**config.mk**
```make
export PLATFORM = asap7
export DESIGN_NAME = pc_fetch_unit
export DESIGN_NICKNAME = d
export VERILOG_FILES = /design/src/rtl/pc_fetch_unit.sv
export SDC_FILE = /design/constraint.sdc
export NUM_CORES = 1
export LEC_CHECK = 0
export ABC_AREA = 0
export ABC_CLOCK_PERIOD_IN_PS = 650
export BUFFER_PORTS_ARGS = -buffer_cell BUFx3_ASAP7_75t_R
export CAP_MARGIN = 5
export CELL_PAD_IN_SITES_DETAIL_PLACEMENT = 1
export CELL_PAD_IN_SITES_GLOBAL_PLACEMENT = 2
export CORE_UTILIZATION = 34
export CORNER = BC
export DETAILED_ROUTE_END_ITERATION = 6
export PLACE_DENSITY = 0.91
export SLEW_MARGIN = 20
export SYNTH_ARGS = -nofsm -noshare
export SYNTH_HDL_FRONTEND = slang
export SYNTH_SLANG_ARGS = --single-unit
```
**constraint.sdc**
```tcl
# times in ps, capacitances in fF
create_clock -name clock -period 650 [get_ports clock]
set_input_delay 65 -clock clock [delete_from_list [all_inputs] [get_ports clock]]
set_output_delay 65 -clock clock [all_outputs]
set_load 1 [all_outputs]
```
**src/rtl/pc_fetch_unit.sv**
```systemverilog
// Program counter and instruction-fetch sequencer: holds the architectural PC and runs the
// request/response handshake with instruction memory, handing fetched words to decode.
module pc_fetch_unit #(
  parameter logic [31:0] RESET_VECTOR = 32'h0000_0000,
  parameter int          TIMEOUT      = 255
) (
  input  logic        clock,
  input  logic        reset,
  input  logic [31:0] pc_next,
  input  logic        stall,
  input  logic        flush,
  output logic        imem_req,
  output logic [31:0] imem_addr,
  input  logic        imem_ready,
  input  logic        imem_rvalid,
  input  logic [31:0] imem_rdata,
  output logic [31:0] pc,
  output logic [31:0] pc_plus4,
  output logic [31:0] instr,
  output logic        instr_valid,
  output logic        fault,
  output logic [1:0]  fault_code
);

  typedef enum logic [2:0] {
    S_IDLE,
    S_REQ,
    S_WAIT,
    S_DONE,
    S_FAULT
  } state_t;

  localparam logic [7:0] TIMEOUT_LAST   = 8'(TIMEOUT - 1);
  localparam logic       RV_MISALIGNED  = (RESET_VECTOR[1:0] != 2'b00);
  localparam logic [1:0] CODE_MISALIGN  = 2'b01;
  localparam logic [1:0] CODE_TIMEOUT   = 2'b10;

  state_t     state;
  logic       drop;
  logic [7:0] count;
  logic       next_misaligned;

  assign pc_plus4        = pc + 32'd4;
  assign imem_addr       = pc;
  assign next_misaligned = (pc_next[1:0] != 2'b00);

  // drop marks a response already owed by memory for an address we redirected away from;
  // it is consumed by the next rvalid without reaching decode.
  always_ff @(posedge clock or negedge reset) begin
    if (!reset) begin
      state       <= S_IDLE;
      pc          <= RESET_VECTOR;
      imem_req    <= 1'b0;
      instr       <= 32'h0;
      instr_valid <= 1'b0;
      fault       <= 1'b0;
      fault_code  <= 2'b00;
      drop        <= 1'b0;
      count       <= 8'h0;
    end else begin
      case (state)
        S_IDLE: begin
          if (RV_MISALIGNED) begin
            state      <= S_FAULT;
            fault      <= 1'b1;
            fault_code <= CODE_MISALIGN;
          end else begin
            state    <= S_REQ;
            imem_req <= 1'b1;
          end
        end

        S_REQ: begin
          if (flush) begin
            pc <= pc_next;
          end
          if (flush && next_misaligned) begin
            state      <= S_FAULT;
            imem_req   <= 1'b0;
            fault      <= 1'b1;
            fault_code <= CODE_MISALIGN;
          end else if (imem_ready) begin
            state    <= S_WAIT;
            imem_req <= 1'b0;
            drop     <= flush;
            count    <= 8'h0;
          end
        end

        S_WAIT: begin
          if (flush) begin
            pc <= pc_next;
          end
          if (flush && next_misaligned) begin
            state      <= S_FAULT;
            fault      <= 1'b1;
            fault_code <= CODE_MISALIGN;
          end else if (imem_rvalid) begin
            if (drop || flush) begin
              drop     <= 1'b0;
              state    <= S_REQ;
              imem_req <= 1'b1;
            end else begin
              instr       <= imem_rdata;
              instr_valid <= 1'b1;
              state       <= S_DONE;
            end
          end else begin
            drop  <= drop | flush;
            count <= count + 8'd1;
            if (count == TIMEOUT_LAST) begin
              state      <= S_FAULT;
              fault      <= 1'b1;
              fault_code <= CODE_TIMEOUT;
            end
          end
        end

        // Stall only freezes a delivered instruction; a flush overrides it.
        S_DONE: begin
          if (flush || !stall) begin
            pc          <= pc_next;
            instr_valid <= 1'b0;
            if (next_misaligned) begin
              state      <= S_FAULT;
              fault      <= 1'b1;
              fault_code <= CODE_MISALIGN;
            end else begin
              state    <= S_REQ;
              imem_req <= 1'b1;
            end
          end
        end

        S_FAULT: begin
          imem_req    <= 1'b0;
          instr_valid <= 1'b0;
          fault       <= 1'b1;
        end

        default: begin
          state    <= S_IDLE;
          imem_req <= 1'b0;
        end
      endcase
    end
  end

endmodule

```
* After elaboration in Yosys (flattened, before gate mapping)
Index checks and enable logic that the tools add are counted. W data, S select, Z words.
Storage, ports and cells: bits of input ports 70, output and inout bits 133, bits in registers 81
Cells by class: muxes and demuxes 50, reductions and logical operators 21, bitwise operators 4, $add $sub $neg 2, equal/unequal tests 22
Operator list (count):
- $mux W32 | 2
- $pmux W32 S2 | 1
- $add A32 B3 Y32 const B | 1
- $mux W8 | 4
- $mux W1 | 22
- $ne A2 B2 Y1 const B | 11
- $mux W3 | 7
- $reduce_and A6 Y1 | 3
- $pmux W8 S2 | 1
- $pmux W3 S5 | 1
- $reduce_and A5 Y1 | 3
- $mux W2 | 7
- $ne A3 B3 Y1 const B | 4
- $add A8 B1 Y8 const B | 1
- $eq A8 B8 Y1 const B | 1
- $pmux W1 S4 | 2
- $reduce_and A4 Y1 | 2
- $eq A3 B2 Y1 const B | 2
- $pmux W2 S3 | 1
- $reduce_bool A2 Y1 | 3
- $reduce_bool A3 Y1 | 2
- $ne A4 B4 Y1 const B | 1
- $reduce_bool A4 Y1 | 1
- $eq A3 B1 Y1 const B | 1
- other kinds (12) | 15

* Depth between registers and ports, before layout
Gate-level depths: netlist of the first run.
depth after elaboration 5, mapped depth 9, mapped depth without buffers 5

* Least setup slack after synthesis of the first run
No wires, ideal clock.
kind reg2out, from reg pc[2], in the netlist imem_addr[2], to out pc_plus4[19], data arrival time 226.0 ps, stages on the path, launching flop included 6, slack 359.0 ps, path through DFFASRHQNx1 OR5x2 OR4x2 OR3x2 OR5x1 XNOR2x1
On the way: longest elaborated chain between the ends 1
Ends and longest elaborated chain:
- start, declared | RTL line 17 | output logic [31:0] pc,
- start signal, assigned | RTL line 75 | pc <= pc_next;
- start signal, assigned | RTL line 92 | pc <= pc_next;
- start signal, assigned | RTL line 122 | pc <= pc_next;
- $add A32 B3 Y32 | RTL line 43 | assign pc_plus4 = pc + 32'd4;
- end, declared | RTL line 18 | output logic [31:0] pc_plus4,
No other way between the ends.

* Worst setup path in the final report of the first run
from reg state[1], to reg instr_valid
On the way: longest elaborated chain between the ends 3
Ends and longest elaborated chain:
- start, declared | RTL line 38 | state_t state;
- start signal, assigned | RTL line 51 | state <= S_IDLE;
- start signal, assigned | RTL line 64 | state <= S_FAULT;
- start signal, assigned | RTL line 68 | state <= S_REQ;
- $eq A3 B2 Y1 or $eq A3 B3 Y1 (tied branches) | RTL line 61 | case (state)
- $ne A2 B2 Y1 (no source line) or $reduce_bool A3 Y1 (tied branches)
- $reduce_and A5 Y1 (no source line)
- end signal, assigned | RTL line 55 | instr_valid <= 1'b0;
- end signal, assigned | RTL line 105 | instr_valid <= 1'b1;
- end signal, assigned | RTL line 123 | instr_valid <= 1'b0;
- end, declared | RTL line 20 | output logic instr_valid,
Parallel ways exist; a longest one is shown, timed or not. A chain may end at the register's enable or synchronous reset.

==> results.txt, run 1 <==
- The initial utilization of the core area, before any placement, comes to 0.3494.
* CP startpoint kind: flop
- Of the total power, the share spent switching nets is 0.3639.
- Data on the critical path arrives at its endpoint at 430 ps.
- The first detailed-routing pass ran for 3 iterations.
- In the final routing, the length of wire on M2 measures 652 µm.
- RSZ-0062 raised after global routing: no
- The later pin in the worst-skew pair is clocked with a latency of 47 ps.
- Clock tree synthesis found a total of 81 sinks.
* WHS: 28.00 ps
- The number of global-route vias before repair was 5227.
- Clock tree synthesis inserted a total of 9 buffers.
* Deepest clock path buffer count: 2
* Flip-flop and latch count after synthesis: 81
* Share of flip-flops with an asynchronous set or reset: 1.000
* Total number of vias: 5217
- Standby leakage power: 0.04925 µW
- Most frequently used flop master after synthesis: DFFASRHQNx1_ASAP7_75t_R
- Entering global routing, the biggest net connects 82 pins.
- Across the routed clock network, the largest skew measured is 2.936 ps.
- The flow ran to the end, and the final reports show no timing, DRC or antenna violations.
* Actual transition at the worst max-transition pin: 224.9 ps
- Max frequency: 2.511 GHz
- In the post-synthesis netlist, the biggest area contributors are DFFASRHQNx1_ASAP7_75t_R (45%), OA21x2_ASAP7_75t_R (6.3%), AND2x2_ASAP7_75t_R (6.0%), BUFx2_ASAP7_75t_R (5.7%), AO21x1_ASAP7_75t_R (5.7%).
* Category of the most critical setup path: flop to flop
- First-pass GRT wire length: 2669 µm
- Die area: 259.0 µm²
- Diode count: 0
* Layout cell share with drive strength beyond 1: 0.4549
- In this run the clock root is driven by a BUFx4_ASAP7_75t_R.
- The share of total power dissipated in combinational logic is 0.576.
- M4 Wirelength: 146 µm
* Cell type contributing the most total cell area after synthesis: DFFASRHQNx1_ASAP7_75t_R
- In this run the worst hold path is classified as primary input to flop.
* Sequential fraction of design power: 0.324
- Hold repair after CTS inserted 0 buffers.
* Most frequent cells after synthesis: DFFASRHQNx1_ASAP7_75t_R (81), INVx1_ASAP7_75t_R (80), BUFx2_ASAP7_75t_R (53)
* Max_slew headroom: 0.2971
- The area growth from synthesis to layout is 32.27%.
- STA puts the critical path data required time at 682 ps.
- Gpl congestion: 0.5632
- The number of slew-limit violations in the final report was 0.
- Wirelength per Cell: 1.980 µm
* Number of filler instances in the final layout: 1327
- Counting distinct cell types in the post-synthesis netlist gives 37.
- M3 wirelength from detailed routing: 787 µm
* Total half-perimeter wirelength after legalization and detailed placement: 1323 µm
- Layout net count: 809
- Setup violations remaining at the end of the flow were counted as 0.
- TritonCTS built the clock tree.
- Setup slack of the most critical reg-to-reg path: 252 ps
- Sw Pwr: 438.1 µW
* Starting DRC count in detailed routing: 109
* DRC Markers: 0
- Synthesized instance count: 500
- The clock period could shrink to 398.2 ps.
- The final layout contains routed wiring with a total length of 1673 µm.
- In this run, post-CTS repair resized a total of 0 instances.
* Core Rows: 51
- Period Utilization, post-route: 0.6126
* CTS H-tree depth: 3
* Syn Area/Cell: 0.1351 µm²
* Fraction of post-synthesis cell area in the top cell type by area: 0.4546
* Post CTS Setup Buffer Count: 0
- Power density relative to cell area: 13470 nW/µm²
- Final-layout setup total negative slack: 0 ps
- The share of total power dissipated in the clock network is 0.100.
- Syn. warnings: 1
* Overflow left after global routing: 0
- The internal portion of the total power is 765.6 µW.
- Quantity of I/O buffers inserted on ports: 202
- Clock-pin slew was measured on the worst setup and hold paths at 20 ps.
- DIE WIDTH: 16.10 µm
- Share of synthesized area occupied by flip-flops and latches: 0.4546
- Critical path peak fanout: 34
- The core region is 193.3 µm².
* Final Hold Violating Endpoints: 0
* Post-DRT Antenna Nets: 0
* Max-Cap Viols: 0
* Per-cell via count in the routed design: 6.174
- Io pins: 203
- Peak supply drop: 3.242 mV
- Tot GR Track Use: 0.07878
* Most repeated cell in the gate-level netlist after synthesis: DFFASRHQNx1_ASAP7_75t_R
- Die boundary height: 16.10 µm
- Netlist Area Pre-Place: 67.55 µm²
* Crit end category: flop
==> registers in the layout (all words and copies together) (netlist names) <==
| name | cells |
|---|---|
| state | 3 |
| fault | 1 |
| imem_req | 1 |
| instr | 32 |
| drop | 1 |
| instr_valid | 1 |
| imem_addr | 32 |
| fault_code | 2 |
| count | 8 |
==> routing by layer <==
layer,vias to the layer above,track usage,share of wire
M1,1975,-,-
M2,2830,0.1753,0.39
M3,315,0.1542,0.47
M6,0,0,0
M7,-,0,0
M5,0,0.02860,0.052
M4,97,0.02801,0.087
==> area by class of cell <==
cell class | instances | area, µm² | area share
clock buffers | 11 | 1.327 | 0.01485
clock inverters | 4 | 0.3208 | 0.003590
inverters | 80 | 3.499 | 0.03916
multi-input cells | 283 | 29.22 | 0.3270
flip-flops and latches | 81 | 30.71 | 0.3437
well taps | 102 | 2.974 | 0.03329
tie cells | 81 | 3.543 | 0.03965
repair buffers | 203 | 17.76 | 0.1988
==> critical path, cell delays in order (launching register included) <==
cell and delay [ps]:
DFFASRHQNx1_ASAP7_75t_R 63, INVx1_ASAP7_75t_R 39, AND4x1_ASAP7_75t_R 46, AND3x1_ASAP7_75t_R 82, INVx1_ASAP7_75t_R 108, AOI22x1_ASAP7_75t_R 28
==> cells by family after synthesis <==
kind of cell | Yosys count | synth area share
buf+inv | 135 | 0.1125
simple gates | 149 | 0.2079
flops | 81 | 0.4546
compound gates | 115 | 0.1781
other cells | 1 | 0.0006475
xor+xnor | 19 | 0.04641
==> worst paths after layout <==
check                             from       endpoint  cells after the start
max reg2reg                   state[1]    instr_valid                      5
max in group asynchronous        reset  imem_addr[15]                      1
min reg2reg                instr_valid    instr_valid                      1
min                         pc_next[5]   imem_addr[5]                      2
min in group asynchronous        reset       instr[8]                      1
max                           state[1]    instr_valid                      5
==> power by group through the flow <==
stage	sequential (µW)	clock [µW]	combinational, µW
floorplan	373	0	459
global placement	394	0	691
detailed placement	397	0	698
CTS	391	123	700
global route	397	129	727
finish	390	120	693
==> cells in the final DEF, fill, tap and decap left out, drive strengths merged, types with 2 or more instances in the layout <==
| cell | netlist | routed |
|---|---|---|
| AOI21 | 4 | 4 |
| AO32 | 2 | 2 |
| NAND2 | 37 | 37 |
| OAI21 | 13 | 13 |
| XNOR2 | 18 | 18 |
| NAND3 | 2 | 2 |
| OR2 | 5 | 5 |
| AND5 | 2 | 2 |
| AND4 | 4 | 4 |
| AND2 | 46 | 46 |
| OA21 | 42 | 42 |
| INV | 80 | 84 |
| NOR2 | 5 | 5 |
| OR4 | 12 | 12 |
| BUF | 55 | 214 |
| DFFASRHQN | 81 | 81 |
| OR5 | 8 | 8 |
| AND3 | 10 | 10 |
| OR3 | 17 | 17 |
| TIEHI | 1 | 81 |
| AO31 | 3 | 3 |
| AO21 | 44 | 44 |
| AOI22 | 2 | 2 |
| OA211 | 2 | 2 |
==> stage by stage <==
stage | setup WS, ps | util | std cells | area (µm²) | total power (µW)
floorplan | 359.0 | - | 580 | 71.05 | 831.9
global placement | 261.9 | 0.4536 | 830 | 87.70 | 1084
detailed placement | 252.3 | 0.4536 | 830 | 87.70 | 1095
CTS | 249.1 | 0.4621 | 845 | 89.35 | 1215
global route | 234.7 | 0.4621 | 845 | 89.35 | 1252
finish | 251.8 | 0.4621 | 845 | 89.35 | 1204
No activity file was read; power rests on OpenSTA's default activity.
==> run 2, diff against run 1 <==
Settings changed: ABC_CLOCK_PERIOD_IN_PS 650 to 400, CORE_UTILIZATION 34 to 31, PLACE_DENSITY 0.91 to 0.85.
Clock period 650 ps to 400 ps, I/O delays scaled along.
==> run 2 against run 1 <==
  * Critical path depth up 1
  * Cell count is 1.3% higher
  * Via count grew 0.33%
  * Clock power grew 81%
  * Sequential power increased by 62%
  * Register-to-register slack worse by 150 ps
  * Hold slack got worse by 25 ps
  * Cell area up 0.93%
  * Die area rose by 8.4%
  * Combinational power up 62%
  * Utilization down 4.1 points
  * Global-route usage decreased by 0.73 points
  * Critical path type is now flop to output port
  * Largest power group unchanged
==> results.txt, run 2 (synthesis gave the netlist of run 1 again) <==
- CTS H-tree depth: 3 (unchanged)
- Period Utilization, post-route: 0.8641
- Sequential fraction of design power: 0.321 (-0.003)
* Proportion of power drawn by the clock network: 0.110 (+0.010)
* Final-layout setup total negative slack: 0 ps (unchanged)
- Clock tree from TritonCTS: built
- The I/O pin count is 203 (unchanged).
- The number of cell rows was 54 (+5.9%).
- M4 Wirelength: 160 µm (+9.6%)
- The number of buffers inserted to repair setup after CTS was 0 (unchanged).
- The clock latency on the worst-skew pair is 48 ps (about the same).
- The switching component of the power is 707.3 µW (+61%).
- The floorplan die height was 16.76 µm (+4.1%).
- Power density relative to cell area: 21840 nW/µm² (+62%)
* Per-cell via count in the routed design: 6.114 (-0.96%)
- The core footprint came to 214.2 µm² (+11%).
- The final antenna-violating net count is 0 (unchanged).
- CTS resizes: 0 (unchanged)
- The min-delay analysis places its worst path in the category primary input to flop.
- The per-cell routed wire length was 1.935 µm (-2.3%).
* Slowest Stage Delay on Critical Path: 58 ps (-50 ps)
- Setup Skew: 3.348 ps (+0.4118 ps)
- Timing would allow up to 2.893 GHz.
* Logic gate share of total power: 0.569 (-0.007)
- Standby leakage power: 0.04988 µW (+1.3%)
* Most frequent standard cell in the layout excluding fill and tap cells: BUFx3_ASAP7_75t_R
* Max_slew headroom: 0.3787 (+0.08163)
- The clock sink count was 81 (unchanged).
* Cells on worst reg2reg path: 5 (unchanged)
- Die area: 280.9 µm² (+8.4%)
* Terminus of the critical flop-to-flop path: instr[10]
- DIE WIDTH: 16.76 µm (+4.1%)
- The path with the worst hold slack has its endpoint at imem_addr[12].
* Setup slack of the most critical reg-to-reg path: 106 ps (-145 ps)
- The critical path goes through OR5x2 > OR4x2 > OR3x1 > OR4x1 > XNOR2x1 > BUFx3.
- The library cells used most frequently in the layout, excluding fill and tap cells, are BUFx3_ASAP7_75t_R (203), DFFASRHQNx1_ASAP7_75t_R (81), TIEHIx1_ASAP7_75t_R (81), INVx1_ASAP7_75t_R (80), AND2x2_ASAP7_75t_R (46).
* Category of the most critical setup path: flop to output port
- Clock root buffer: BUFx4_ASAP7_75t_R
- Crit end category: output port
- The share of final-layout standard cells stronger than drive strength 1 came to 0.4586 (+0.003644).
- The total congestion overflow came to 0 (unchanged).
- Quantity of I/O buffers inserted on ports: 202 (unchanged)
- The length of the first detailed-routing pass in iterations came to 4 (+1).
- The number of global-route vias before repair is 5255 (+0.54%).
- The number of antenna repair diodes was 0 (unchanged).
- Critical Path Slowest Stage Cell: DFFASRHQNx1_ASAP7_75t_R
* Total half-perimeter wirelength after legalization and detailed placement: 1315 µm (-0.61%)
* Clock buffers created by TritonCTS: 9 (unchanged)
* Combined buffer and inverter count along the critical path: 1 (-1)
- Internal Dissipation: 1262 µW (+65%)
* Tot GR Track Use: 0.07147 (-0.007314)
* Final wirelength: 1656 µm (-1.0%)
- The startpoint identified for the worst register-to-register timing path is state[1].
- Crit path required time: 360 ps (-322 ps)
* Critical path peak fanout: 11 (-68%)
- Max-Cap Viols: 0 (unchanged)
- The starting utilization of the core area was 0.3154 (-0.03397).
- The number of slew-limit violations in the final report was 0 (unchanged).
- The actual transition at the worst max-transition pin came to 198.8 ps (-26.12 ps).
* Peak supply drop: 5.175 mV (+60%)
* Placement-stage cell area: 88.02 µm² (+0.37%)
- The post-CTS clock slew at the launch and capture registers of the worst setup and hold paths came to 20 ps (about the same).
- Post-Layout Inst Area: 90.18 µm² (+0.93%)
* Starting DRC count in detailed routing: 69 (-37%)
* Total number of vias: 5234 (+0.33%)
- Net switching fraction of the power: 0.3592 (-0.004754)
* Layout-stage area growth over the synthesis result: 33.50%
- The worst hold path begins at pc_next[12].
- Among cell families on the critical path, the largest total delay comes from simple AND/OR/NAND/NOR gates.
- The pin count of the biggest net entering global routing is 82 (unchanged).
- Number of cells on the worst hold path: 2 (unchanged)
* M3 wirelength from detailed routing: 731 µm (-7.1%)
- The flow ran to the end, and the final reports show no timing, DRC or antenna violations.
- Total setup violations reported at the end of the flow: 0 (unchanged)
- The global-route wire length before repair is 2634 µm (-1.3%).
- Gpl congestion: 0.5365 (-4.7%)
* CP startpoint kind: flop
- The maximum clock path buffer count came to 2 (unchanged).
* RSZ-0062 raised after global routing: no
- The count of nets after finishing is 814 (+0.62%).
- The hold-fix buffer count after cts is 0 (unchanged).
- WP data arrival: 306 ps (-125 ps)
- For the finished layout, the period the worst path requires is 345.7 ps.
- The number of fill cells came to 1386 (+4.4%).
- DRC Markers: 0 (unchanged)
- The hold violation total from the final report is 0 (unchanged).
- The post-route M2 wirelength was 659 µm (+1.1%).
==> run 2: worst max-delay path by stage <==
| stage | cells after the start | startpoint | slack (ps) | end |
|---|---|---|---|---|
| finish | 6 | imem_addr[2] | 54 | pc_plus4[31] |
| CTS | 6 | imem_addr[2] | 52 | pc_plus4[31] |
| global route | 6 | imem_addr[2] | 43 | pc_plus4[31] |
| floorplan | 5 | imem_addr[2] | 134 | pc_plus4[19] |
| global placement | 6 | imem_addr[2] | 109 | pc_plus4[31] |
| detailed placement | 6 | imem_addr[2] | 105 | pc_plus4[31] |
==> run 2: stage by stage <==
step / hold slack [ps] / power (µW) / cells / utilization / worst slack, ps
finish: 3.192 / 1969 / 856 / 0.4211 / 54.34
global route: 0.04431 / 2053 / 856 / 0.4211 / 42.83
CTS: 1.317 / 1990 / 852 / 0.4197 / 51.51
detailed placement: 39.39 / 1773 / 837 / 0.4110 / 105.5
global placement: 38.68 / 1761 / 837 / 0.4110 / 109.2
floorplan: 23.10 / 1352 / 580 / - / 134.0
==> run 2: worst reg2reg max path, stage by stage (launching register included) <==
cell and delay (ps):
DFFASRHQNx1_ASAP7_75t_R 63, INVx1_ASAP7_75t_R 42, AND4x1_ASAP7_75t_R 46, AND3x1_ASAP7_75t_R 24, INVx1_ASAP7_75t_R 59, AO21x1_ASAP7_75t_R 55
==> run 2: layout make-up <==
class | instances | area, µm² | area share
Tie cell | 81 | 3.543 | 0.03929
Sequential cell | 81 | 30.71 | 0.3405
Timing Repair Buffer | 208 | 18.20 | 0.2018
Clock inverter | 3 | 0.2479 | 0.002749
Inverter | 80 | 3.499 | 0.03880
Clock buffer | 12 | 1.618 | 0.01795
Multi-Input combinational cell | 283 | 29.22 | 0.3240
Tap cell | 108 | 3.149 | 0.03492
==> run 2: power groups by stage <==
stage | logic (µW) | clock network [µW] | registers [µW]
6_report | 1120 | 217 | 632
3_3_place_gp | 1120 | 0 | 639
4_1_cts | 1130 | 222 | 634
2_1_floorplan | 746 | 0 | 606
5_1_grt | 1180 | 230 | 644
3_5_place_dp | 1130 | 0 | 643
==> run 2: layer usage <==
metal	track usage	vias to the layer above
M1	-	1986
M2	0.1630	2840
M3	0.1310	302
M4	0.02670	102
M5	0.03284	4
M6	0	0
M7	0	-
==> run 3, diff against run 2 <==
Settings changed: ABC_CLOCK_PERIOD_IN_PS 400 to 365.
Clock period 400 ps to 365 ps, I/O delays scaled along.
==> run 3 against run 2 <==
  * Cell count grew 3.4%
  * First-iteration DRC count is 49% higher
  * Flip-flop and latch count unchanged
  * Clock-buffer cell count increased by 1
  * Sequential power is 9.8% higher
  * Via count is 2.4% higher
  * Sequential share of layout area is 0.79 points lower
  * Hold slack better by 0.69 ps
  * Critical endpoint unchanged
==> results.txt, run 3 (synthesis gave the netlist of run 1 again) <==
* Worst-path clk slew: 18 ps (about the same)
* CTS resizes: 0 (unchanged)
- The worst setup path is captured at an output port.
- The cell area power density came to 23550 nW/µm² (+7.8%).
- The placed instance area was 88.19 µm² (+0.20%).
- Period Utilization, post-route: 0.9450
* WP data arrival: 308 ps (+3 ps)
- The global-route wire length before repair was 2653 µm (+0.72%).
- Per-cell via count in the routed design: 6.059 (-0.91%)
* Slowest Stage Delay on Critical Path: 59 ps (about the same)
- Drt pass-1 iters: 3 (-1)
- The number of buffers added by the clock tree synthesis step came to 9 (unchanged).
- RSZ-0062 raised after global routing: no
- The worst relative slew slack is 0.3350 (-0.04369).
- Source of the worst hold timing path: pc_next[1]
* Die boundary height: 16.76 µm (unchanged)
- Worst setup timing slack at the placement stage: 73.13 ps (-32.37 ps)
- The placer's final routability congestion estimate was 0.5327 (-0.71%).
* Peak supply drop: 4.551 mV (-12%)
- The clock sink count is 81 (unchanged).
- From synthesis to final layout, the design area changed by 36.65%.
- Total setup violations reported at the end of the flow: 0 (unchanged)
- Layout cell share with drive strength beyond 1: 0.4788 (+0.02021)
* Terminus of the critical flop-to-flop path: instr[31]
- The core footprint was 214.2 µm² (unchanged).
- The full die area came to 280.9 µm² (unchanged).
- Counting I/O delays and the setup requirement, the final critical path takes 344.9 ps.
* Pin count of the biggest net entering global routing: 82 (unchanged)
- Diode count: 0 (unchanged)
- In this run the clock root is driven by a BUFx4_ASAP7_75t_R.
- TritonCTS built the clock tree.
- CTS H-tree depth: 3 (unchanged)
* Core Rows: 54 (unchanged)
- Final wirelength: 1689 µm (+2.0%)
- Most used cells in the layout excluding fill and tap cells: BUFx3_ASAP7_75t_R (205), DFFASRHQNx1_ASAP7_75t_R (81), TIEHIx1_ASAP7_75t_R (81), INVx1_ASAP7_75t_R (80), AND2x2_ASAP7_75t_R (46)
- The count of vias placed by the detailed router is 5362 (+2.4%).
- Vias in the first global route: 5261 (+0.11%)
- The path class of the tightest hold or removal check is primary input to flop.
- The number of slew-limit violations in the final report came to 0 (unchanged).
- The worst reg-to-reg setup slack came to 95 ps (-12 ps).
- The number of design rule violations left after detail routing was 0 (unchanged).
- Wirelength per Cell: 1.908 µm (-1.3%)
- The maximum fanout along the worst path came to 11 (unchanged).
- The global routing usage summed across all routing layers was 0.07212 (+0.0006567).
* CP cell instances: OR5x2 > OR4x2 > OR3x1 > OR4x1 > XNOR2x1 > BUFx3
- Deepest clock path buffer count: 2 (unchanged)
- The detailed placer's ending HPWL was 1344 µm (+2.2%).
- The library cell used most frequently in the layout, excluding fill and tap cells, is BUFx3_ASAP7_75t_R.
- The worst hold path cell count was 2 (unchanged).
- Post-DRT Antenna Nets: 0 (unchanged)
- Post-Layout Inst Area: 92.31 µm² (+2.4%)
- The worst path setup slack after routing came to 20.06 ps (-34.28 ps).
* Number of filler instances in the final layout: 1433 (+3.4%)
* Final Hold Violating Endpoints: 0 (unchanged)
* Worst R2R Start: state[1]
- The actual transition at the worst max-transition pin was 212.8 ps (+13.98 ps).
* Cells on worst reg2reg path: 6 (+1)
- Skew-Pair Late Insertion Delay: 48 ps (about the same)
- Critical Path Slowest Stage Cell: DFFASRHQNx1_ASAP7_75t_R
- Quantity of I/O buffers inserted on ports: 202 (unchanged)
* Starting DRC count in detailed routing: 103 (+49%)
* Outcome: complete, no violations
- The total congestion overflow is 0 (unchanged).
* Max-Cap Viols: 0 (unchanged)
- Io pins: 203 (unchanged)
- The x dimension of the die came to 16.76 µm (unchanged).
- STA classifies the critical path startpoint as a flop.
- The kind of cell with the highest combined delay along the critical path is simple AND/OR/NAND/NOR gates.
- The clock skew after layout is 3.361 ps (+0.01330 ps).
* Crit path required time: 329 ps (-31 ps)
* Final-layout setup total negative slack: 0 ps (unchanged)
* Max frequency: 2.899 GHz
* Category of the most critical setup path: flop to output port
* Worst Hold End: imem_addr[1]
- Layout net count: 842 (+3.4%)
* Effective utilization at floorplan: 0.3154 (unchanged)
* Standby leakage power: 0.05129 µW (+2.8%)
* Combined buffer and inverter count along the critical path: 1 (unchanged)
run 3: cell count changes in the layout (fill, tap and decap cells not counted), sizes merged:
cell and change:
BUF +29
run 3: how the worst max path moves through the flow:
stage,depth (start not counted),to,start
final,6,pc_plus4[31],imem_addr[2]
after global routing,6,pc_plus4[31],imem_addr[2]
after CTS,6,pc_plus4[31],imem_addr[2]
after detailed placement,6,pc_plus4[31],imem_addr[2]
after global placement,6,pc_plus4[31],imem_addr[2]
after floorplan,5,pc_plus4[19],imem_addr[2]
run 3: power breakdown:
group / switching, µW / total, µW / internal (µW)
Sequential: 153 / 694 / 541
Clock: 119 / 241 / 122
Combinational: 510 / 1240 / 729
run 3: layout make-up:
| class | instances | area, µm² | area share |
|---|---|---|---|
| tie cells | 81 | 3.543 | 0.03838 |
| clock buffers | 13 | 1.691 | 0.01832 |
| flip-flops and latches | 81 | 30.71 | 0.3326 |
| clock inverters | 3 | 0.2333 | 0.002527 |
| multi-input cells | 283 | 29.22 | 0.3165 |
| well taps | 108 | 3.149 | 0.03412 |
| repair buffers | 236 | 20.27 | 0.2196 |
| inverters | 80 | 3.499 | 0.03791 |
run 3: per-layer routing:
| metal | share of wire | up-vias | global-route usage | routed length (µm) |
|---|---|---|---|---|
| M1 | - | 2043 | - | - |
| M3 | 0.45 | 320 | 0.1333 | 754 |
| M6 | 0 | 0 | 0 | 0 |
| M7 | 0 | - | 0 | 0 |
| M4 | 0.088 | 93 | 0.02183 | 148 |
| M5 | 0.059 | 0 | 0.03083 | 99 |
| M2 | 0.41 | 2906 | 0.1699 | 687 |
run 3: per-stage QoR:
step	power, µW	utilization	hold slack [ps]	std cells
finish	2174	0.4310	3.878	885
global route	2263	0.4310	0.2711	885
CTS	2196	0.4307	0.4111	884
detailed placement	1947	0.4118	39.65	839
global placement	1933	0.4118	38.72	839
floorplan	1481	-	19.60	580
run 3: repair_timing:
| item | 4_1_cts | 5_1_grt |
|---|---|---|
| hold endpoints to repair | 29 | 1 |
| setup buffers | 0 | 0 |
| hold buffers | 29 | 1 |
